The PDK used here is ASAP7 with modified .lib files: the timing, capacitance and power values were changed, while the .lef, .gds and wire RC files are unchanged. All results below are for the modified .lib, and differ from what the original PDK gives.

===== config.mk =====
export PLATFORM = asap7
export DESIGN_NAME = frame_writeback_ctrl
export DESIGN_NICKNAME = d
export VERILOG_FILES = /design/src/rtl/frame_writeback_ctrl.sv
export SDC_FILE = /design/constraint.sdc
export NUM_CORES = 1
export LEC_CHECK = 0
export BC_NLDM_LIB_FILES = /design/modified/asap7sc7p5t_AO_RVT_FF_nldm_211120.lib /design/modified/asap7sc7p5t_INVBUF_RVT_FF_nldm_220122.lib /design/modified/asap7sc7p5t_OA_RVT_FF_nldm_211120.lib /design/modified/asap7sc7p5t_SIMPLE_RVT_FF_nldm_211120.lib /design/modified/asap7sc7p5t_SEQ_RVT_FF_nldm_220123.lib
export BUFFER_PORTS_ARGS = -buffer_cell BUFx4_ASAP7_75t_R
export CORE_MARGIN = 2
export CORE_UTILIZATION = 34
export CORNER = BC
export CTS_BUF_LIST = BUFx8_ASAP7_75t_R
export CTS_CLUSTER_DIAMETER = 8
export DETAILED_ROUTE_END_ITERATION = 10
export PLACE_DENSITY_LB_ADDON = 0.3
export SYNTH_ARGS = -nofsm -noshare
export SYNTH_HDL_FRONTEND = slang
export SYNTH_SLANG_ARGS = --single-unit

===== constraint.sdc =====
# times in ps, capacitances in fF
create_clock -name clk_40 -period 240 [get_ports clk_40]
set_input_delay 72 -clock clk_40 [delete_from_list [all_inputs] [get_ports clk_40]]
set_output_delay 72 -clock clk_40 [all_outputs]
set_load 0.5 [all_outputs]

===== src/rtl/frame_writeback_ctrl.sv =====
// Frame write-back controller: walks the display window, presents the pixel index to the
// processing stage and writes its registered result into the result-frame BRAM, one frame per start.
//
// state  | meaning
// -------+-----------------------------------------------------------------
// IDLE   | waiting for start
// ARM    | start accepted; waiting for h_loc==0 && v_loc==0 (frame boundary)
// RUN    | counting in-window pixels, one write per pixel, one cycle late
// FLUSH  | write for the last pixel (N-1) is on the BRAM port
// DONE   | done pulse, then back to IDLE
module frame_writeback_ctrl #(
    parameter int H_START = 200,
    parameter int V_START = 150,
    parameter int IMG_W   = 400,
    parameter int IMG_H   = 300,
    parameter int ADDR_W  = 18,
    parameter int PIX_W   = 4
) (
    input  logic                 clk_40,
    input  logic                 rst_n,
    input  logic                 start,
    input  logic                 abort,
    input  logic [10:0]          h_loc,
    input  logic [9:0]           v_loc,
    input  logic [PIX_W-1:0]     pix_r,
    input  logic [PIX_W-1:0]     pix_g,
    input  logic [PIX_W-1:0]     pix_b,
    output logic [ADDR_W-1:0]    wr_add,
    output logic                 bram_we,
    output logic [ADDR_W-1:0]    bram_addr,
    output logic [3*PIX_W-1:0]   bram_din,
    output logic                 busy,
    output logic                 done
);

    typedef enum logic [2:0] {
        S_IDLE,
        S_ARM,
        S_RUN,
        S_FLUSH,
        S_DONE
    } state_t;

    localparam logic [10:0]       H_LO = 11'(H_START);
    localparam logic [10:0]       H_HI = 11'(H_START + IMG_W);
    localparam logic [9:0]        V_LO = 10'(V_START);
    localparam logic [9:0]        V_HI = 10'(V_START + IMG_H);
    localparam logic [ADDR_W-1:0] LAST = ADDR_W'(IMG_W * IMG_H - 1);

    state_t              state;
    state_t              state_nx;
    logic [ADDR_W-1:0]   wr_add_nx;
    logic [ADDR_W-1:0]   bram_addr_nx;
    logic                bram_we_nx;
    logic                in_win;

    assign in_win = (h_loc > H_LO) && (h_loc <= H_HI) && (v_loc > V_LO) && (v_loc <= V_HI);

    always_comb begin
        state_nx     = state;
        wr_add_nx    = wr_add;
        bram_we_nx   = 1'b0;
        bram_addr_nx = bram_addr;
        case (state)
            S_IDLE: begin
                if (start) begin
                    state_nx  = S_ARM;
                    wr_add_nx = '0;
                end
            end
            S_ARM: begin
                if ((h_loc == '0) && (v_loc == '0)) state_nx = S_RUN;
            end
            S_RUN: begin
                if (in_win) begin
                    bram_we_nx   = 1'b1;
                    bram_addr_nx = wr_add;
                    if (wr_add == LAST) state_nx  = S_FLUSH;
                    else                wr_add_nx = wr_add + ADDR_W'(1);
                end
            end
            S_FLUSH: state_nx = S_DONE;
            S_DONE: begin
                state_nx  = S_IDLE;
                wr_add_nx = '0;
            end
            default: begin
                state_nx  = S_IDLE;
                wr_add_nx = '0;
            end
        endcase
        // abort beats everything, including a start seen in the same cycle
        if (abort) begin
            state_nx   = S_IDLE;
            wr_add_nx  = '0;
            bram_we_nx = 1'b0;
        end
    end

    always_ff @(posedge clk_40 or negedge rst_n) begin
        if (!rst_n) begin
            state     <= S_IDLE;
            wr_add    <= '0;
            bram_we   <= 1'b0;
            bram_addr <= '0;
        end else begin
            state     <= state_nx;
            wr_add    <= wr_add_nx;
            bram_we   <= bram_we_nx;
            bram_addr <= bram_addr_nx;
        end
    end

    // The pixel for bram_addr arrives from the processing stage's output register in the
    // same cycle as the registered strobe, so the data path is a gated pass-through.
    assign bram_din = bram_we ? {pix_r, pix_g, pix_b} : '0;

    assign busy = (state == S_ARM) || (state == S_RUN) || (state == S_FLUSH);
    assign done = (state == S_DONE);

endmodule


===== asap7_excerpts/config.mk =====
# Excerpt of asap7/config.mk
# The design's config.mk overrides what is set with ?=.
export DONT_USE_CELLS          = *x1p*_ASAP7* *xp*_ASAP7*
export DONT_USE_CELLS          += SDF* ICG*
export IO_PLACER_H             ?= M4
export IO_PLACER_V             ?= M5
export PLACE_DENSITY ?= 0.60
export MIN_ROUTING_LAYER       ?= M2
export MIN_CLK_ROUTING_LAYER   ?= M4
export MAX_ROUTING_LAYER       ?= M7

===== asap7_excerpts/tech.lef =====
# Excerpt of asap7/lef/asap7_tech_1x_201209.lef
LAYER M1
  TYPE ROUTING ;
  DIRECTION VERTICAL ;
  PITCH 0.036 ;
  WIDTH 0.018 ;
END M1
LAYER M2
  TYPE ROUTING ;
  DIRECTION HORIZONTAL ;
  WIDTH 0.018 ;
  PITCH 0.045 0.036 ;
END M2
LAYER M3
  TYPE ROUTING ;
  DIRECTION VERTICAL ;
  PITCH 0.036 ;
  WIDTH 0.018 ;
END M3
LAYER M4
  TYPE ROUTING ;
  DIRECTION HORIZONTAL ;
  PITCH 0.048 ;
  WIDTH 0.024 ;
END M4
LAYER M5
  TYPE ROUTING ;
  DIRECTION VERTICAL ;
  PITCH 0.048 ;
  WIDTH 0.024 ;
END M5
LAYER M6
  TYPE ROUTING ;
  DIRECTION HORIZONTAL ;
  PITCH 0.064 ;
  WIDTH 0.032 ;
END M6
LAYER M7
  TYPE ROUTING ;
  DIRECTION VERTICAL ;
  PITCH 0.064 ;
  WIDTH 0.032 ;
  TYPE ROUTING ;
  DIRECTION VERTICAL ;
END M7
# Excerpt of asap7/lef/asap7sc7p5t_28_R_1x_220121a.lef
SITE asap7sc7p5t
  CLASS CORE ;
  SIZE 0.054 BY 0.270 ;
END asap7sc7p5t

===== asap7_excerpts/setRC.tcl =====
# Excerpt of asap7/setRC.tcl
# kohm/um and fF/um, for estimates until the routed wires are extracted.
set_layer_rc -layer M2 -resistance 4.62311E-02 -capacitance 1.84542E-01
set_layer_rc -layer M3 -resistance 3.63251E-02 -capacitance 1.53955E-01
set_layer_rc -layer M4 -resistance 2.03083E-02 -capacitance 1.89434E-01
set_layer_rc -layer M5 -resistance 1.93005E-02 -capacitance 1.71593E-01
set_layer_rc -layer M6 -resistance 1.18619E-02 -capacitance 1.76146E-01
set_layer_rc -layer M7 -resistance 1.25311E-02 -capacitance 1.47030E-01
set_wire_rc -signal -resistance 3.23151E-02 -capacitance 1.73323E-01
set_wire_rc -clock -resistance 5.13971E-02 -capacitance 1.44549E-01

===== asap7_excerpts/modified/cells.lib =====
/* modified .lib (not the original values) */
/* An excerpt, not the whole library; the values are the modified ones that the flow read. It holds,
   for a selection of cell families, the type with the most total area after synthesis (run 1). Some
   cells of the worst setup path after synthesis (run 1) are included. Some of that path's arcs have
   their delay table, with only the index points near the path's slews and loads. Of an arc's
   conditions, only those that set its delay on the path are kept. Further tables are examples, with
   their first few index points only. Units and nominal conditions, the same in each file, are given
   once. Other cells, attributes and tables are omitted. */
/* /design/modified/asap7sc7p5t_AO_RVT_FF_nldm_211120.lib (modified) */
library (asap7sc7p5t_AO_RVT_FF_nldm_211120) {
  delay_model : table_lookup;
  capacitive_load_unit (1,ff);
  leakage_power_unit : "1pW";
  time_unit : "1ps";
  voltage_unit : "1V";
  nom_voltage : 0.77;
  lu_table_template (delay_template_7x7_x1) {
    variable_1 : input_net_transition;
    variable_2 : total_output_net_capacitance;
  }
  cell (AO21x1_ASAP7_75t_R) {
    area : 0.08748;
    leakage_power () {
      value : 54.13;
    }
    pin (Y) {
      direction : output;
      function : "(A1 * A2) + (B)";
      timing () {
        related_pin : "A1";
        timing_sense : positive_unate;
        timing_type : combinational;
        cell_rise (delay_template_7x7_x1) {
          index_1 ("5, 10, 20");
          index_2 ("0.72, 1.44");
          values ( \
            "10.3366, 12.2435", \
            "11.0726, 12.9826", \
            "12.2912, 14.2362" \
          );
        }
      }
    }
    pin (A1) {
      direction : input;
      capacitance : 0.570407;
    }
    pin (A2) {
      direction : input;
      capacitance : 0.583439;
    }
    pin (B) {
      direction : input;
      capacitance : 0.583706;
    }
  }
}
/* /design/modified/asap7sc7p5t_INVBUF_RVT_FF_nldm_220122.lib (modified) */
library (asap7sc7p5t_INVBUF_RVT_FF_nldm_211120) {
  lu_table_template (delay_template_7x7_x1) {
    variable_1 : input_net_transition;
    variable_2 : total_output_net_capacitance;
  }
  cell (BUFx12f_ASAP7_75t_R) {
    area : 0.26244;
    pin (Y) {
      direction : output;
      function : "A";
      timing () {
        related_pin : "A";
        timing_sense : positive_unate;
        timing_type : combinational;
        cell_fall (delay_template_7x7_x1) {
          index_1 ("5, 10, 20, 40");
          index_2 ("5.76, 11.52");
          values ( \
            "13.3547, 15.2588", \
            "15.1017, 17.0073", \
            "18.3825, 20.3028", \
            "23.1345, 25.1532" \
          );
        }
      }
    }
    pin (A) {
      direction : input;
      capacitance : 2.05538;
    }
  }
  cell (BUFx2_ASAP7_75t_R) {
    area : 0.0729;
    leakage_power () {
      value : 107.853;
    }
    pin (Y) {
      direction : output;
      function : "A";
    }
    pin (A) {
      direction : input;
      capacitance : 0.455863;
    }
  }
  cell (BUFx6f_ASAP7_75t_R) {
    area : 0.1458;
    pin (Y) {
      direction : output;
      function : "A";
      timing () {
        related_pin : "A";
        timing_sense : positive_unate;
        timing_type : combinational;
        cell_fall (delay_template_7x7_x1) {
          index_1 ("10, 20");
          index_2 ("2.88, 5.76");
          values ( \
            "14.568, 16.3327", \
            "17.9203, 19.7123" \
          );
        }
      }
    }
    pin (A) {
      direction : input;
      capacitance : 1.0532;
    }
  }
  cell (INVx1_ASAP7_75t_R) {
    area : 0.04374;
    leakage_power () {
      value : 26.4191;
    }
    pin (Y) {
      direction : output;
      function : "!A";
      timing () {
        related_pin : "A";
        timing_sense : negative_unate;
        timing_type : combinational;
        cell_rise (delay_template_7x7_x1) {
          index_1 ("5, 10");
          index_2 ("0.72, 1.44");
          values ( \
            "6.48656, 8.95298", \
            "8.33247, 11.0532" \
          );
        }
      }
    }
    pin (A) {
      direction : input;
      capacitance : 0.663205;
    }
  }
}
/* /design/modified/asap7sc7p5t_OA_RVT_FF_nldm_211120.lib (modified) */
library (asap7sc7p5t_OA_RVT_FF_nldm_211120) {
  lu_table_template (delay_template_7x7_x1) {
    variable_1 : input_net_transition;
    variable_2 : total_output_net_capacitance;
  }
  power_lut_template (power_template_7x7_x1) {
    variable_1 : input_transition_time;
    variable_2 : total_output_net_capacitance;
  }
  cell (OA21x2_ASAP7_75t_R) {
    area : 0.10206;
    leakage_power () {
      value : 116.025;
    }
    pin (Y) {
      direction : output;
      function : "(A1 * B) + (A2 * B)";
      timing () {
        related_pin : "B";
        timing_sense : positive_unate;
        timing_type : combinational;
        when : "(A1 * !A2)";
        cell_rise (delay_template_7x7_x1) {
          index_1 ("5, 10, 20, 40");
          index_2 ("1.44, 2.88");
          values ( \
            "16.545, 19.1469", \
            "17.4815, 20.0818", \
            "19.3102, 21.9068", \
            "22.1473, 24.8116" \
          );
        }
      }
      internal_power () {
        related_pin : "B";
        when : "(!A1 * A2)";
        rise_power (power_template_7x7_x1) {
          index_1 ("5, 10");
          index_2 ("1.44, 2.88, 5.76");
          values ( \
            "0.382503, 0.400204, 0.41993", \
            "0.372109, 0.388636, 0.40941" \
          );
        }
      }
    }
    pin (A1) {
      direction : input;
      capacitance : 0.482318;
    }
    pin (A2) {
      direction : input;
      capacitance : 0.505822;
    }
    pin (B) {
      direction : input;
      capacitance : 0.49633;
    }
  }
  cell (OAI22x1_ASAP7_75t_R) {
    area : 0.1458;
    pin (Y) {
      direction : output;
      function : "(!A1 * !A2) + (!B1 * !B2)";
      timing () {
        related_pin : "A2";
        timing_sense : negative_unate;
        timing_type : combinational;
        when : "(!A1 * B1 * !B2)";
        cell_fall (delay_template_7x7_x1) {
          index_1 ("10, 20, 40");
          index_2 ("0.72, 1.44");
          values ( \
            "8.56547, 10.1112", \
            "10.5905, 12.581", \
            "13.1255, 15.7694" \
          );
        }
      }
    }
    pin (A1) {
      direction : input;
      capacitance : 0.934159;
    }
    pin (A2) {
      direction : input;
      capacitance : 1.04145;
    }
    pin (B1) {
      direction : input;
      capacitance : 0.861424;
    }
    pin (B2) {
      direction : input;
      capacitance : 0.974423;
    }
  }
}
/* /design/modified/asap7sc7p5t_SIMPLE_RVT_FF_nldm_211120.lib (modified) */
library (asap7sc7p5t_SIMPLE_RVT_FF_nldm_250407) {
  lu_table_template (delay_template_7x7) {
    variable_1 : input_net_transition;
    variable_2 : total_output_net_capacitance;
  }
  power_lut_template (power_template_7x7) {
    variable_1 : input_transition_time;
    variable_2 : total_output_net_capacitance;
  }
  cell (AND2x2_ASAP7_75t_R) {
    area : 0.08748;
    cell_leakage_power : 71.2838;
    leakage_power () {
      value : 71.2838;
    }
    pin (Y) {
      direction : output;
      function : "(A * B)";
    }
    pin (A) {
      direction : input;
      capacitance : 0.51463;
    }
    pin (B) {
      direction : input;
      capacitance : 0.52508;
    }
  }
  cell (AND3x1_ASAP7_75t_R) {
    area : 0.08748;
    pin (Y) {
      direction : output;
      function : "(A * B * C)";
      timing () {
        related_pin : "C";
        timing_sense : positive_unate;
        timing_type : combinational;
        cell_rise (delay_template_7x7) {
          index_1 ("5, 10, 20");
          index_2 ("0.72, 1.44");
          values ( \
            "20.2186, 23.2925", \
            "21.0087, 24.0771", \
            "22.4231, 25.5017" \
          );
        }
      }
    }
    pin (A) {
      direction : input;
      capacitance : 0.594523;
    }
    pin (B) {
      direction : input;
      capacitance : 0.557327;
    }
    pin (C) {
      direction : input;
      capacitance : 0.587329;
    }
  }
  cell (AND5x2_ASAP7_75t_R) {
    area : 0.2916;
    pin (Y) {
      direction : output;
      function : "(A * B * C * D * E)";
      timing () {
        related_pin : "E";
        timing_sense : positive_unate;
        timing_type : combinational;
        cell_fall (delay_template_7x7) {
          index_1 ("5, 10, 20");
          index_2 ("5.76, 11.52");
          values ( \
            "31.4195, 40.0663", \
            "33.3804, 42.0472", \
            "37.3995, 46.0568" \
          );
        }
      }
    }
    pin (A) {
      direction : input;
      capacitance : 0.988833;
    }
    pin (B) {
      direction : input;
      capacitance : 0.945126;
    }
    pin (C) {
      direction : input;
      capacitance : 0.974055;
    }
    pin (D) {
      direction : input;
      capacitance : 0.943752;
    }
    pin (E) {
      direction : input;
      capacitance : 0.933087;
    }
  }
  cell (NAND2x1_ASAP7_75t_R) {
    area : 0.08748;
    cell_leakage_power : 68.6414;
    leakage_power () {
      value : 68.6414;
    }
    pin (Y) {
      direction : output;
      function : "(!A) + (!B)";
      timing () {
        related_pin : "B";
        timing_sense : negative_unate;
        timing_type : combinational;
        cell_rise (delay_template_7x7) {
          index_1 ("5, 10");
          index_2 ("0.72, 1.44");
          values ( \
            "5.48206, 7.31464", \
            "6.86741, 8.72642" \
          );
        }
      }
      internal_power () {
        related_pin : "B";
        rise_power (power_template_7x7) {
          index_1 ("5, 10");
          index_2 ("0.72, 1.44");
          values ( \
            "0.258992, 0.283162", \
            "0.236216, 0.257186" \
          );
        }
      }
    }
    pin (A) {
      direction : input;
      capacitance : 1.0574;
    }
    pin (B) {
      direction : input;
      capacitance : 1.05894;
    }
  }
  cell (NOR2x1_ASAP7_75t_R) {
    area : 0.08748;
    cell_leakage_power : 47.2491;
    leakage_power () {
      value : 47.2491;
    }
    pin (Y) {
      direction : output;
      function : "(!A * !B)";
      timing () {
        related_pin : "A";
        timing_sense : negative_unate;
        timing_type : combinational;
        cell_rise (delay_template_7x7) {
          index_1 ("5, 10, 20");
          index_2 ("0.72, 1.44");
          values ( \
            "4.8051, 6.14292", \
            "5.6682, 7.04872", \
            "6.78015, 8.42611" \
          );
        }
      }
    }
    pin (A) {
      direction : input;
      capacitance : 0.99139;
    }
    pin (B) {
      direction : input;
      capacitance : 1.00481;
    }
  }
  cell (OR3x1_ASAP7_75t_R) {
    area : 0.08748;
    cell_leakage_power : 60.4296;
    leakage_power () {
      value : 60.4296;
    }
    pin (Y) {
      direction : output;
      function : "(A) + (B) + (C)";
      timing () {
        related_pin : "A";
        timing_sense : positive_unate;
        timing_type : combinational;
        cell_rise (delay_template_7x7) {
          index_1 ("5, 10, 20");
          index_2 ("0.72, 1.44");
          values ( \
            "6.59045, 7.96363", \
            "7.51885, 8.89376", \
            "8.78698, 10.1817" \
          );
        }
      }
    }
    pin (A) {
      direction : input;
      capacitance : 0.581789;
    }
    pin (B) {
      direction : input;
      capacitance : 0.545736;
    }
    pin (C) {
      direction : input;
      capacitance : 0.575179;
    }
  }
  cell (TIEHIx1_ASAP7_75t_R) {
    area : 0.04374;
    cell_leakage_power : 0.856198;
    leakage_power () {
      value : 0.856198;
    }
    pin (H) {
      direction : output;
      function : "1";
    }
  }
}
/* /design/modified/asap7sc7p5t_SEQ_RVT_FF_nldm_220123.lib (modified) */
library (asap7sc7p5t_SEQ_RVT_FF_nldm_220123) {
  lu_table_template (delay_template_7x7) {
    variable_1 : input_net_transition;
    variable_2 : total_output_net_capacitance;
  }
  power_lut_template (passive_power_template_7x1) {
    variable_1 : input_transition_time;
  }
  cell (DFFASRHQNx1_ASAP7_75t_R) {
    area : 0.37908;
    leakage_power () {
      value : 120.123;
    }
    pin (QN) {
      direction : output;
      function : "IQN";
      timing () {
        related_pin : "CLK";
        timing_sense : non_unate;
        timing_type : rising_edge;
        cell_rise (delay_template_7x7) {
          index_1 ("5, 10");
          index_2 ("0.72, 1.44, 2.88");
          values ( \
            "33.6189, 36.833, 42.1379", \
            "34.9977, 38.2209, 43.5284" \
          );
        }
      }
    }
    pin (CLK) {
      direction : input;
      capacitance : 0.483026;
      internal_power () {
        when : "(!D * !RESETN * !SETN * !QN)";
        rise_power (passive_power_template_7x1) {
          index_1 ("5, 10");
          values ( \
            "0.337845, 0.332957" \
          );
        }
      }
    }
    pin (D) {
      direction : input;
      capacitance : 0.598492;
    }
    pin (RESETN) {
      direction : input;
      capacitance : 0.770793;
    }
    pin (SETN) {
      direction : input;
      capacitance : 1.11788;
    }
    ff (IQN,IQNN) {
      clear : "!SETN";
      clocked_on : "CLK";
      next_state : "!D";
      preset : "!RESETN";
    }
  }
}

Results with the modified .lib:
==> Yosys cells after proc, flatten, opt, wreduce, memory -nomap -nowiden <==
Index checks and enable logic that the tools add are counted.
{ "totals": {"regBits": 40, "in_bits": 37, "out_inout_bits": 51, "word_cells": 48} }
{ "op_classes": {"n_addsub": 1, "magnitude_cmp": 4, "eq_ne": 11, "n_mux": 15, "reduce_logical": 13} }
{ "ops": {"columns": ["operator", "n"], "rows": [
  ["18-bit two-way mux", 4],
  ["18-bit one-hot mux with 3 select lines", 1],
  ["18-bit by 1-bit adder with 18-bit output (second input constant)", 1],
  ["18-bit by 17-bit == test with 1-bit output (second input constant)", 1],
  ["3-bit two-way mux", 5],
  ["3-bit inequality test (second input constant)", 5],
  ["12-bit two-way mux", 1],
  ["3-bit one-hot mux with 4 select lines", 1],
  ["11-bit by 8-bit greater-than comparator with 1-bit output (second input constant)", 1],
  ["11-bit by 10-bit <= comparator with 1-bit output (second input constant)", 1],
  ["11-bit logical NOT", 1],
  ["10-bit by 8-bit greater-than comparator with 1-bit output (second input constant)", 1],
  ["10-bit by 9-bit <= comparator with 1-bit output (second input constant)", 1],
  ["10-bit logical NOT", 1],
  ["4-bit AND reduction", 2],
  ["3-bit by 2-bit == test with 1-bit output (second input constant)", 2],
  ["1-bit logical AND", 4],
  ["3-bit by 1-bit == test with 1-bit output (second input constant)", 1],
  ["3-bit == test (second input constant)", 1],
  ["3-bit logical NOT", 1],
  ["1-bit two-way mux", 3],
  ["1-bit logical OR", 2],
  ["2-bit by 1-bit inequality test with 1-bit output (second input constant)", 1],
  ["2-bit AND reduction", 1],
  ["2-bit OR reduction", 1]
]} }

==> Longest topological paths before layout <==
Gate-level depths: netlist (run 1).
{ "logic_depth": {"word_depth": 7, "mapped_depth": 9, "depth_no_buf": 6} }

==> Worst setup path after synthesis (run 1) <==
No wires, ideal clock.
{ "synth_path": {"kind": "in2reg", "start": "in v_loc[8]", "end": "reg bram_addr[16]", "setup_time_ps": 13.3, "arrival_ps": 228.6, "slack_ps": -2.0, "stages": 9, "n_path_buf": 3, "path_cell_list": "AND3x1 > OAI22x1 > OA211x2 > BUFx6f > AND5x2 > BUFx12f > BUFx12f > NAND2x1 > OA21x2"} }
{ "synth_via": {"elab_chain_len": 4} }
{ "synth_lines": {"columns": ["element", "line", "rtl"], "rows": [
  ["from (decl)", "24", "input logic [9:0] v_loc,"],
  ["10-bit by 8-bit greater-than comparator with 1-bit output", "57", "assign in_win = (h_loc > H_LO) && (h_loc <= H_HI) && (v_loc > V_LO) && (v_loc <= V_HI);"],
  ["1-bit logical AND", "57", null],
  ["1-bit logical AND (*)", "57", null],
  ["2-bit AND reduction (no line) (*)", null, null],
  ["to (signal assigned)", "110", "bram_addr <= bram_addr_nx;"],
  ["to (decl)", "30", "output logic [ADDR_W-1:0] bram_addr,"]
]} }
Every way passes the cells marked *; elsewhere a longest branch is shown, timed or not.
A chain may end at the register's enable or synchronous reset.

==> Worst setup path after layout (run 1) <==
{ "layout_path": {"start": "reg state[0]", "end": "out busy"} }
{ "layout_via": {"elab_chain_len": 3} }
{ "layout_lines": {"columns": ["element", "line", "rtl"], "rows": [
  ["from (decl)", "50", "state_t state;"],
  ["from (signal assigned)", "107", "state <= state_nx;"],
  ["3-bit by 1-bit == test with 1-bit output / 3-bit by 2-bit == test with 1-bit output (equally long branches)", "118", "assign busy = (state == S_ARM) || (state == S_RUN) || (state == S_FLUSH);"],
  ["1-bit logical OR", "118", null],
  ["1-bit logical OR (*)", "118", null],
  ["to (decl)", "32", "output logic busy,"]
]} }
Marked as above.

==> Cells and area after synthesis (run 1), for the excerpt's cell types <==
{ "synth_cell_usage": {"columns": ["lib_cell", "n", "total_area_um2"], "rows": [
  ["DFFASRHQNx1", 40, 15.163],
  ["NAND2x1", 25, 2.187],
  ["OA21x2", 20, 2.041],
  ["INVx1", 42, 1.837],
  ["AND2x2", 20, 1.750],
  ["AND3x1", 14, 1.225],
  ["AO21x1", 14, 1.225],
  ["OR3x1", 12, 1.050],
  ["NOR2x1", 11, 0.962],
  ["BUFx2", 9, 0.656],
  ["BUFx12f", 2, 0.525],
  ["BUFx6f", 3, 0.437],
  ["AND5x2", 1, 0.292],
  ["OAI22x1", 1, 0.146],
  ["TIEHIx1", 1, 0.044],
  ["other types (20)", 74, 9.273],
  ["total", 289, 38.812]
]} }

==> Worst setup path after synthesis (run 1), arc by arc <==
No wires, ideal clock.
{ "synth_path_start": {"kind": "in2reg", "port_arrival_ps": 72.0} }
{ "synth_path_arcs": {"columns": ["lib_cell", "arc", "edges", "input_slew_ps", "fanout", "load_cap_fF", "cell_delay_ps"], "rows": [
  ["AND3x1", "C -> Y", "rise -> rise", 0.0, 1, 1.04, 20.8],
  ["OAI22x1", "A2 -> Y", "rise -> fall", 12.9, 1, 0.34, 8.3],
  ["OA211x2", "C -> Y", "fall -> fall", 8.8, 1, 1.05, 28.1],
  ["BUFx6f", "A -> Y", "fall -> fall", 10.5, 6, 5.07, 16.1],
  ["AND5x2", "E -> Y", "fall -> fall", 8.4, 1, 2.05, 27.2],
  ["BUFx12f", "A -> Y", "fall -> fall", 11.7, 9, 10.32, 17.2],
  ["BUFx12f", "A -> Y", "fall -> fall", 9.6, 10, 10.59, 16.6],
  ["NAND2x1", "B -> Y", "fall -> rise", 9.7, 1, 0.50, 6.2],
  ["OA21x2", "B -> Y", "rise -> rise", 11.7, 1, 0.60, 16.3]
]} }
{ "synth_capture": {"arrival_ps": 228.6, "required_ps": 226.7, "slack_ps": -2.0} }

Results with the modified .lib:
==> key figures, run 1 <==
Global route
  • Number of global-route vias before repair: 3018
  • Largest net degree at the start of global routing: 41
  • Global-route wire length before repair: 1.56 mm
  • Grt ovf: 0
  • All-layer global routing usage: 5.60%

Detailed routing
  • # DRC: 0
  • Via Count: 3139
  • Mean number of vias per cell: 6.15
  • Wire per inst: 1.93 um
  • Initial drt markers: 71
  • DR pass1 iterations: 4
  • Remaining antenna violation count after routing: 0
  • Final WL: 984 um

Placed design
  • Placed instance count: 502
  • Setup Slack @ Placement: -14.0 ps
  • HPWL after DPL: 800 um
  • PortBufs: 87
  • Routability-driven placement congestion ratio: 0.564

Timing
  • Fin. Hold Viols: 0
  • Skew final: 2.51 ps
  • Max-slew headroom: 72.6%
  • Hold slack final: 45.5 ps
  • Setup WS post-layout: 10.4 ps
  • RSZ-0062 raised after global routing: no
  • Fmax achieved: 4360 MHz
  • Fin. max-slew vios: 0
  • Setup Viol. Count Final: 0
  • Worst-Margin Slew: 87.5 ps
  • Min cycle time layout: 230 ps
  • Final Cycle Share: 95.7%

Finish
  • FF+latch area: 15.2 sq um
  • Fill cells: 573
  • Fin util: 49.2%
  • Share of layout cells above drive strength 1: 42.6%
  • Area growth syn-to-layout: 37.8%
  • Ant diodes: 0
  • Most frequent cells in the layout: BUFx4 (87), INVx1 (43), DFFASRHQNx1 (40), TIEHIx1 (40), BUFx3 (30)
  • Most common cell after layout, fill and taps aside: BUFx4
  • Multi-input gate area: 19.3 sq um
  • Final non-filler cell total: 510
  • Layout Nets: 470

Clocking
  • H-tree depth: 2
  • Root Buffer: BUFx8
  • Sink Count: 40
  • TritonCTS buffer count: 5
  • Worst-Skew Late Latency: 40 ps
  • CTS tree: done
  • Post-CTS Resized: 0
  • Cts hold-fix bufs: 0
  • Worst-path clk slew: 13 ps
  • Post-CTS Setup Bufs: 0
  • Clock Tree Buf Depth: 2

Worst setup path
  • R2R Setup Slk: 31 ps
  • Startpoint Class: flip-flop
  • Crit path DAT: 158 ps
  • CP Max Fanout: 10
  • CP Class: reg2out
  • WP data required: 168 ps
  • CP endpoint kind: output port

Power
  • Leak Pwr: 31.1 nW
  • Peak VDD IR: 4400 uV
  • Pwr/cell area: 8200 nW/um^2

Synthesis
  • Flops & latches, synth: 40
  • Synth Cell Area: 38.8 sq um
  • Synth unique cells: 35
  • Ys Warns: 1
  • Synth Instances: 289
  • Post-synthesis sequential area ratio: 39.1%
  • Mapped Avg Cell Area: 0.134 sq um

Floorplanning
  • I/O pins: 88
  • Die Height: 14.7 um
  • Die X: 14.7 um
  • Starting Density: 35.7%
  • Cell row count: 38
  • Core Region: 109 sq um
  • Die area: 216 sq um

Status
  • Status: finished clean

Hold path
  • Hold/Removal Path Class: reg2reg

Run
  • Max_cap viols: 0
==> flip-flops by register name, indices dropped and copies added (netlist names) <==
| register | count |
|---|---|
| bram_addr | 18 |
| wr_add | 18 |
| state | 3 |
| bram_we | 1 |
==> synth_stat cells, drive strengths merged <==
library cell	instances	area, sq um
AND3	15	1.43
OA211	1	0.117
OA21	20	2.04
AOI211	6	1.05
AOI21	10	1.17
AND5	3	0.525
AO211	2	0.467
OR5	6	0.700
NOR3	1	0.160
DFFASRHQN	40	15.2
AND4	8	0.816
AO21	14	1.22
OAI22	1	0.146
OR4	6	0.612
OR2	7	0.612
TIEHI	1	0.0437
OAI21	4	0.467
AO32	3	0.350
AO31	3	0.700
AO221	3	0.437
NAND2	26	2.33
NOR2	11	0.962
AND2	20	1.75
INV	43	1.90
OR3	12	1.05
OA31	1	0.219
BUF	22	2.38
==> path summary, 6_finish.rpt <==
path / start / endpoint / cells past startpoint
max in group asynchronous: rst_n / wr_add[6]$_DFFE_PN0P_ / 1
hold reg to reg: wr_add[17]$_DFFE_PN0P_ / bram_addr[17]$_DFFE_PN0P_ / 2
min in group asynchronous: rst_n / bram_addr[16]$_DFFE_PN0P_ / 1
setup reg to reg: wr_add[9]$_DFFE_PN0P_ / wr_add[15]$_DFFE_PN0P_ / 7
hold / removal: wr_add[17]$_DFFE_PN0P_ / bram_addr[17]$_DFFE_PN0P_ / 2
setup / recovery: state[0]$_DFFE_PN0P_ / busy / 3
==> critical path: stages, from the launching register on <==
cell and delay [ps]:
DFFASRHQNx1 60, INVx1 19, OA21x2 20, BUFx4 18
==> layer usage <==
layer / vias up / part of all wire [%] / track usage [%] / wire [um]
M4: 55 / 11 / 2.76 / 106
M1: 1225 / - / - / -
M5: 0 / 4.6 / 1.92 / 45
M7: - / 0 / 0 / 0
M6: 0 / 0 / 0 / 0
M2: 1682 / 35 / 11.0 / 343
M3: 177 / 50 / 11.5 / 488
==> power breakdown <==
group / switching (mW) / internal [mW]
combinational: 0.0324 / 0.0429
clock: 0.0855 / 0.137
sequential: 0.00243 / 0.138
==> cell families after synthesis <==
| family | after synthesis | share of synthesized area [%] |
|---|---|---|
| other | 1 | 0.113 |
| buffers and inverters | 65 | 11.0 |
| AO/OA/AOI/OAI | 68 | 21.6 |
| flip-flops | 40 | 39.1 |
| AND/OR/NAND/NOR | 115 | 28.2 |
==> per-stage QoR <==
stage                     cell area, sq um  power [mW]  TNS, ps
after floorplan                       40.5       0.178        0
after global placement                52.3       0.219    -59.2
after detailed placement              52.3       0.220    -91.0
after CTS                             53.5       0.442        0
after global routing                  53.5       0.453        0
final                                 53.5       0.438        0
==> area by class of cell <==
cell class | count | share of cell area [%]
clock buffers | 6 | 1.96
clock inverters | 2 | 0.245
inverters | 43 | 3.54
multi-input cells | 183 | 36.2
flip-flops and latches | 40 | 28.4
well taps | 76 | 4.14
tie cells | 40 | 3.27
repair buffers | 120 | 22.3
Note: power is estimated with default switching activity, not from simulation.
==> run 2, diff against run 1 <==
--- a/config.mk
+++ b/config.mk
@@ -10,7 +10,6 @@
 export CORE_MARGIN = 2
 export CORE_UTILIZATION = 34
 export CORNER = BC
-export CTS_BUF_LIST = BUFx8_ASAP7_75t_R
 export CTS_CLUSTER_DIAMETER = 8
 export DETAILED_ROUTE_END_ITERATION = 10
 export PLACE_DENSITY_LB_ADDON = 0.3
Results with the modified .lib:
==> run 2 against run 1 <==
Net effect:
- register-to-register slack worse by 3 ps
- clock-buffer cell count up 1
- global-route usage about the same
- final cell count rose by 0.59%
- via count shrank 0.35%
- worst setup slack got worse by 1.6 ps
- hold slack worse by 4.6 ps
- critical path depth rose by 1
- combinational power rose by 3.9%
- sequential cell count unchanged
- die area is the same
- sequential power about the same
- highest routed layer unchanged
==> key figures, run 2 (synthesis gave the netlist of run 1 again) <==
Floorplanning
  • Starting Density: 35.7%
  • Die X: 14.7 um
  • Die Height: 14.7 um
  • Die area: 216 sq um
  • I/O pins: 88
  • Core Region: 109 sq um
  • Cell row count: 38

Clocking
  • H-tree depth: 2
  • Worst-Skew Late Latency: 43 ps
  • Worst-path clk slew: 30 ps
  • Clock Tree Buf Depth: 2
  • Sink Count: 40
  • CTS tree: done
  • Root Buffer: BUFx2
  • TritonCTS buffer count: 5

Global route
  • Global-route wire length before repair: 1.56 mm
  • Number of global-route vias before repair: 3015
  • Largest net degree at the start of global routing: 41
  • All-layer global routing usage: 5.58%
  • Grt ovf: 0

Detailed routing
  • Mean number of vias per cell: 6.10
  • DR pass1 iterations: 2
  • Remaining antenna violation count after routing: 0
  • # DRC: 0
  • Initial drt markers: 66
  • Wire per inst: 1.92 um
  • Via Count: 3128
  • Final WL: 984 um

Finish
  • Top Registers: bram_addr x18, wr_add x18, state x3
  • Ant diodes: 0
  • Most frequent cells in the layout: BUFx4 (88), INVx1 (41), DFFASRHQNx1 (40), TIEHIx1 (40), BUFx3 (33)
  • Most common cell after layout, fill and taps aside: BUFx4
  • Share of layout cells above drive strength 1: 43.5%
  • Area growth syn-to-layout: 37.3%
  • Fill cells: 584
  • Final Instance Area: 53.3 sq um
  • Layout Nets: 473

Power
  • Total power: 0.365 mW
  • P_int: 0.246 mW
  • Leak Pwr: 31.0 nW
  • Switch Pwr: 0.119 mW
  • Seq pwr share: 37.7%
  • Pwr/cell area: 6860 nW/um^2
  • Peak VDD IR: 2270 uV
  • Combinational share of power: 21.4%
  • Net Sw Frac: 32.6%
  • Clock power frac: 40.8%

Worst setup path
  • Crit path DAT: 159 ps
  • Worst r2r src: wr_add[8]$_DFFE_PN0P_
  • Startpoint Class: flip-flop
  • Worst-path cell chain: INVx1 -> BUFx3 -> OA21x2 -> BUFx4
  • CP endpoint kind: output port
  • CP Max Fanout: 5
  • Buffers and inverters on the worst path: 3
  • Highest cell delay on the worst timing path: 47 ps
  • Crit. Startpoint: state[1]$_DFFE_PN0P_
  • WP data required: 168 ps
  • CP Class: reg2out
  • Crit-path leading delay family: buffers and inverters
  • CP max-delay cell: DFFASRHQNx1

Timing
  • Fin. max-slew vios: 0
  • TNS Setup: 0 ps
  • Hold slack final: 40.8 ps
  • Fin. Hold Viols: 0
  • Setup Viol. Count Final: 0
  • Max-slew headroom: 72.6%
  • Final Cycle Share: 96.3%
  • Worst-Margin Slew: 87.5 ps
  • Setup WS post-layout: 8.82 ps
  • Min cycle time layout: 231 ps
  • Fmax achieved: 4330 MHz
  • Skew final: 4.56 ps
  • RSZ-0062 raised after global routing: no

Placed design
  • Setup Slack @ Placement: -14.0 ps
  • Routability-driven placement congestion ratio: 0.564
  • HPWL after DPL: 800 um
  • PortBufs: 87
  • Placed Area: 52.3 sq um

Hold path
  • Hold/Removal Path Class: in2async

Status
  • Status: finished clean

Run
  • Max_cap viols: 0
[run 2: metal layers]
metal / routed length, um / track usage [%] / vias up
M7: 0 / 0 / -
M1: - / - / 1231
M5: 44 / 1.81 / 0
M2: 342 / 11.2 / 1647
M6: 0 / 0 / 0
M4: 111 / 2.71 / 55
M3: 486 / 11.4 / 195
[run 2: area by class of cell]
type	count	area (sq um)	area share [%]
Clock buffer	7	0.612	1.15
Clock inverter	1	0.0875	0.164
Inverter	43	1.91	3.59
Multi-Input combinational cell	183	19.3	36.3
Sequential cell	40	15.2	28.5
Tap cell	76	2.22	4.16
Tie cell	40	1.75	3.28
Timing Repair Buffer	123	12.2	22.9
[run 2: final timing paths]
kind                                             endpoint  cells past startpoint  slack [ps]
worst max-delay path                                 busy                      4           9
worst min-delay path            bram_addr[16]$_DFFE_PN0P_                      1          41
worst max register to register     wr_add[15]$_DFFE_PN0P_                      7          28
worst min register to register  bram_addr[17]$_DFFE_PN0P_                      2          45
max in group asynchronous           wr_add[6]$_DFFE_PN0P_                      1         174
min in group clk_40             bram_addr[17]$_DFFE_PN0P_                      2          45
[run 2: what timing repair did]
| item | in CTS | in global routing |
|---|---|---|
| setup buffers | 0 | 3 |
| hold buffers | 0 | 0 |
| setup endpoints to repair | 0 | 13 |
| gates resized for setup | 0 | 1 |
[run 2: power groups by stage]
stage          Combinational [mW]  Clock (mW)  Sequential [mW]
5_1_grt                    0.0819       0.158            0.138
2_1_floorplan              0.0360           0            0.142
3_5_place_dp               0.0753           0            0.144
4_1_cts                    0.0754       0.150            0.140
3_3_place_gp               0.0748           0            0.144
6_report                   0.0782       0.149            0.138
[run 2: per-stage QoR]
| step | util [%] | cells |
|---|---|---|
| after floorplan | - | 328 |
| after global placement | 48.2 | 502 |
| after detailed placement | 48.2 | 502 |
| after CTS | 48.8 | 510 |
| after global routing | 49.1 | 513 |
| final | 49.1 | 513 |
==> run 3, diff against run 2 <==
--- a/config.mk
+++ b/config.mk
@@ -7,12 +7,15 @@
 export LEC_CHECK = 0
 export BC_NLDM_LIB_FILES = /design/modified/asap7sc7p5t_AO_RVT_FF_nldm_211120.lib /design/modified/asap7sc7p5t_INVBUF_RVT_FF_nldm_220122.lib /design/modified/asap7sc7p5t_OA_RVT_FF_nldm_211120.lib /design/modified/asap7sc7p5t_SIMPLE_RVT_FF_nldm_211120.lib /design/modified/asap7sc7p5t_SEQ_RVT_FF_nldm_220123.lib
 export BUFFER_PORTS_ARGS = -buffer_cell BUFx4_ASAP7_75t_R
+export CAP_MARGIN = 20
 export CORE_MARGIN = 2
 export CORE_UTILIZATION = 34
 export CORNER = BC
 export CTS_CLUSTER_DIAMETER = 8
 export DETAILED_ROUTE_END_ITERATION = 10
+export MAX_ROUTING_LAYER = M5
 export PLACE_DENSITY_LB_ADDON = 0.3
+export REMOVE_ABC_BUFFERS = 1
 export SYNTH_ARGS = -nofsm -noshare
 export SYNTH_HDL_FRONTEND = slang
 export SYNTH_SLANG_ARGS = --single-unit
Results with the modified .lib:
==> run 3 against run 2 <==
Net effect:
- register-to-register slack is essentially flat
- total power shrank 3.9%
- combinational power grew 4.9%
- final area shrank 0.16%
- global-route usage grew 1.5 points
- first-iteration DRC count shrank 26%
- critical endpoint unchanged
- clock power shrank 13%
- maximum frequency grew 1.8%
- via count grew 0.13%
- die area is the same
- final cell count is the same
- worst setup slack gained 4.0 ps
==> key figures, run 3 (synthesis gave the netlist of run 1 again) <==
Status
  • Status: finished clean

Power
  • Seq pwr share: 39.5%
  • Switch Pwr: 0.117 mW
  • Clock power frac: 37.1%
  • P_int: 0.234 mW
  • Net Sw Frac: 33.4%
  • Peak VDD IR: 2680 uV
  • Total power: 0.351 mW
  • Pwr/cell area: 6600 nW/um^2
  • Leak Pwr: 30.5 nW
  • Combinational share of power: 23.4%

Timing
  • Skew final: 4.38 ps
  • Final Cycle Share: 94.7%
  • Setup WS post-layout: 12.8 ps
  • Setup Viol. Count Final: 0
  • TNS Setup: 0 ps
  • Worst-Margin Slew: 80.5 ps
  • Hold slack final: 44.4 ps
  • Max-slew headroom: 74.8%
  • Fin. Hold Viols: 0
  • Min cycle time layout: 227 ps
  • Fmax achieved: 4400 MHz
  • Fin. max-slew vios: 0
  • RSZ-0062 raised after global routing: no

Global route
  • M2 usage: 11.8%
  • M4 Use GR: 2.65%
  • M3 Usage GRT: 10.9%
  • Top Usage Layer GRT: M2
  • Largest net degree at the start of global routing: 41
  • Number of global-route vias before repair: 2971
  • Grt ovf: 0
  • All-layer global routing usage: 7.12%
  • Global-route wire length before repair: 1.53 mm

Worst setup path
  • CP endpoint kind: output port
  • Crit path DAT: 155 ps
  • WP data required: 168 ps
  • Startpoint Class: flip-flop
  • Cells on worst reg2reg path: 7
  • R2R Setup Slk: 27 ps
  • CP Class: reg2out
  • R2r endpoint: wr_add[15]$_DFFE_PN0P_
  • Worst r2r src: wr_add[11]$_DFFE_PN0P_
  • CP Max Fanout: 6

Placed design
  • Routability-driven placement congestion ratio: 0.616
  • Placed instance count: 501
  • Placed Area: 52.2 sq um
  • PortBufs: 87
  • HPWL after DPL: 800 um
  • Setup Slack @ Placement: -14.5 ps

Finish
  • Multi-input gate area: 19.3 sq um
  • Most frequent cells in the layout: BUFx4 (88), INVx1 (40), DFFASRHQNx1 (40), TIEHIx1 (40), BUFx3 (33)
  • Ant diodes: 0
  • Fill cells: 628
  • Final non-filler cell total: 513
  • Fin util: 49.0%
  • FF+latch area: 15.2 sq um
  • Final Instance Area: 53.2 sq um
  • Top Registers: bram_addr x18, wr_add x18, state x3
  • Most common cell after layout, fill and taps aside: BUFx4
  • Area growth syn-to-layout: 37.0%
  • Layout Nets: 473
  • Share of layout cells above drive strength 1: 43.7%

Clocking
  • Clock Tree Buf Depth: 2
  • Cts hold-fix bufs: 0
  • CTS tree: done
  • Worst-path clk slew: 29 ps
  • Sink Count: 40
  • TritonCTS buffer count: 5
  • H-tree depth: 2
  • Worst-Skew Late Latency: 43 ps
  • Root Buffer: BUFx2

Floorplanning
  • Cell row count: 38
  • I/O pins: 88
  • Core Region: 109 sq um
  • Die area: 216 sq um
  • Die Height: 14.7 um
  • Die X: 14.7 um
  • Starting Density: 35.7%

Detailed routing
  • Initial drt markers: 49
  • Remaining antenna violation count after routing: 0
  • DR pass1 iterations: 2
  • Final WL: 974 um
  • Wire per inst: 1.90 um
  • # DRC: 0
  • Mean number of vias per cell: 6.11
  • Via Count: 3132

Hold path
  • Hold/Removal Path Class: in2async

Run
  • Max_cap viols: 0
-- run 3: per-layer routing --
| layer | routed length (um) | part of all wire, % |
|---|---|---|
| M6 | 0 | 0 |
| M2 | 386 | 40 |
| M3 | 455 | 47 |
| M7 | 0 | 0 |
| M4 | 101 | 10 |
| M5 | 30 | 3.1 |
-- run 3: what timing repair did --
action / CTS / global route
resized for setup: 0 / 2
setup buffers: 0 / 4
setup endpoints to repair: 0 / 13
-- run 3: how the worst max path moves through the flow --
stage / startpoint / end / depth (start not counted)
4_1_cts: state[1]$_DFFE_PN0P_ / busy / 3
3_5_place_dp: h_loc[6] / bram_addr[7]$_DFFE_PN0P_ / 8
2_1_floorplan: h_loc[3] / bram_addr[0]$_DFFE_PN0P_ / 5
6_report: state[1]$_DFFE_PN0P_ / busy / 3
5_1_grt: state[2]$_DFFE_PN0P_ / done / 3
3_3_place_gp: h_loc[7] / wr_add[15]$_DFFE_PN0P_ / 8
-- run 3: critical path, cell delays in order, from the launching register on --
cell	delay, ps
DFFASRHQNx1	51
INVx2	23
OA21x2	20
BUFx4	18
-- run 3: area by class of cell --
cell class / count / share of cell area (%)
clock buffers: 6 / 0.877
clock inverters: 2 / 0.247
inverters: 43 / 3.62
multi-input cells: 183 / 36.3
flip-flops and latches: 40 / 28.5
well taps: 76 / 4.17
tie cells: 40 / 3.29
repair buffers: 123 / 22.9
-- run 3: power groups by stage --
stage / Sequential (mW) / Clock [mW] / Combinational [mW]
after floorplan: 0.144 / 0 / 0.0297
after global placement: 0.144 / 0 / 0.0758
after detailed placement: 0.144 / 0 / 0.0764
after CTS: 0.139 / 0.134 / 0.0765
after global routing: 0.139 / 0.140 / 0.0855
final: 0.139 / 0.130 / 0.0820
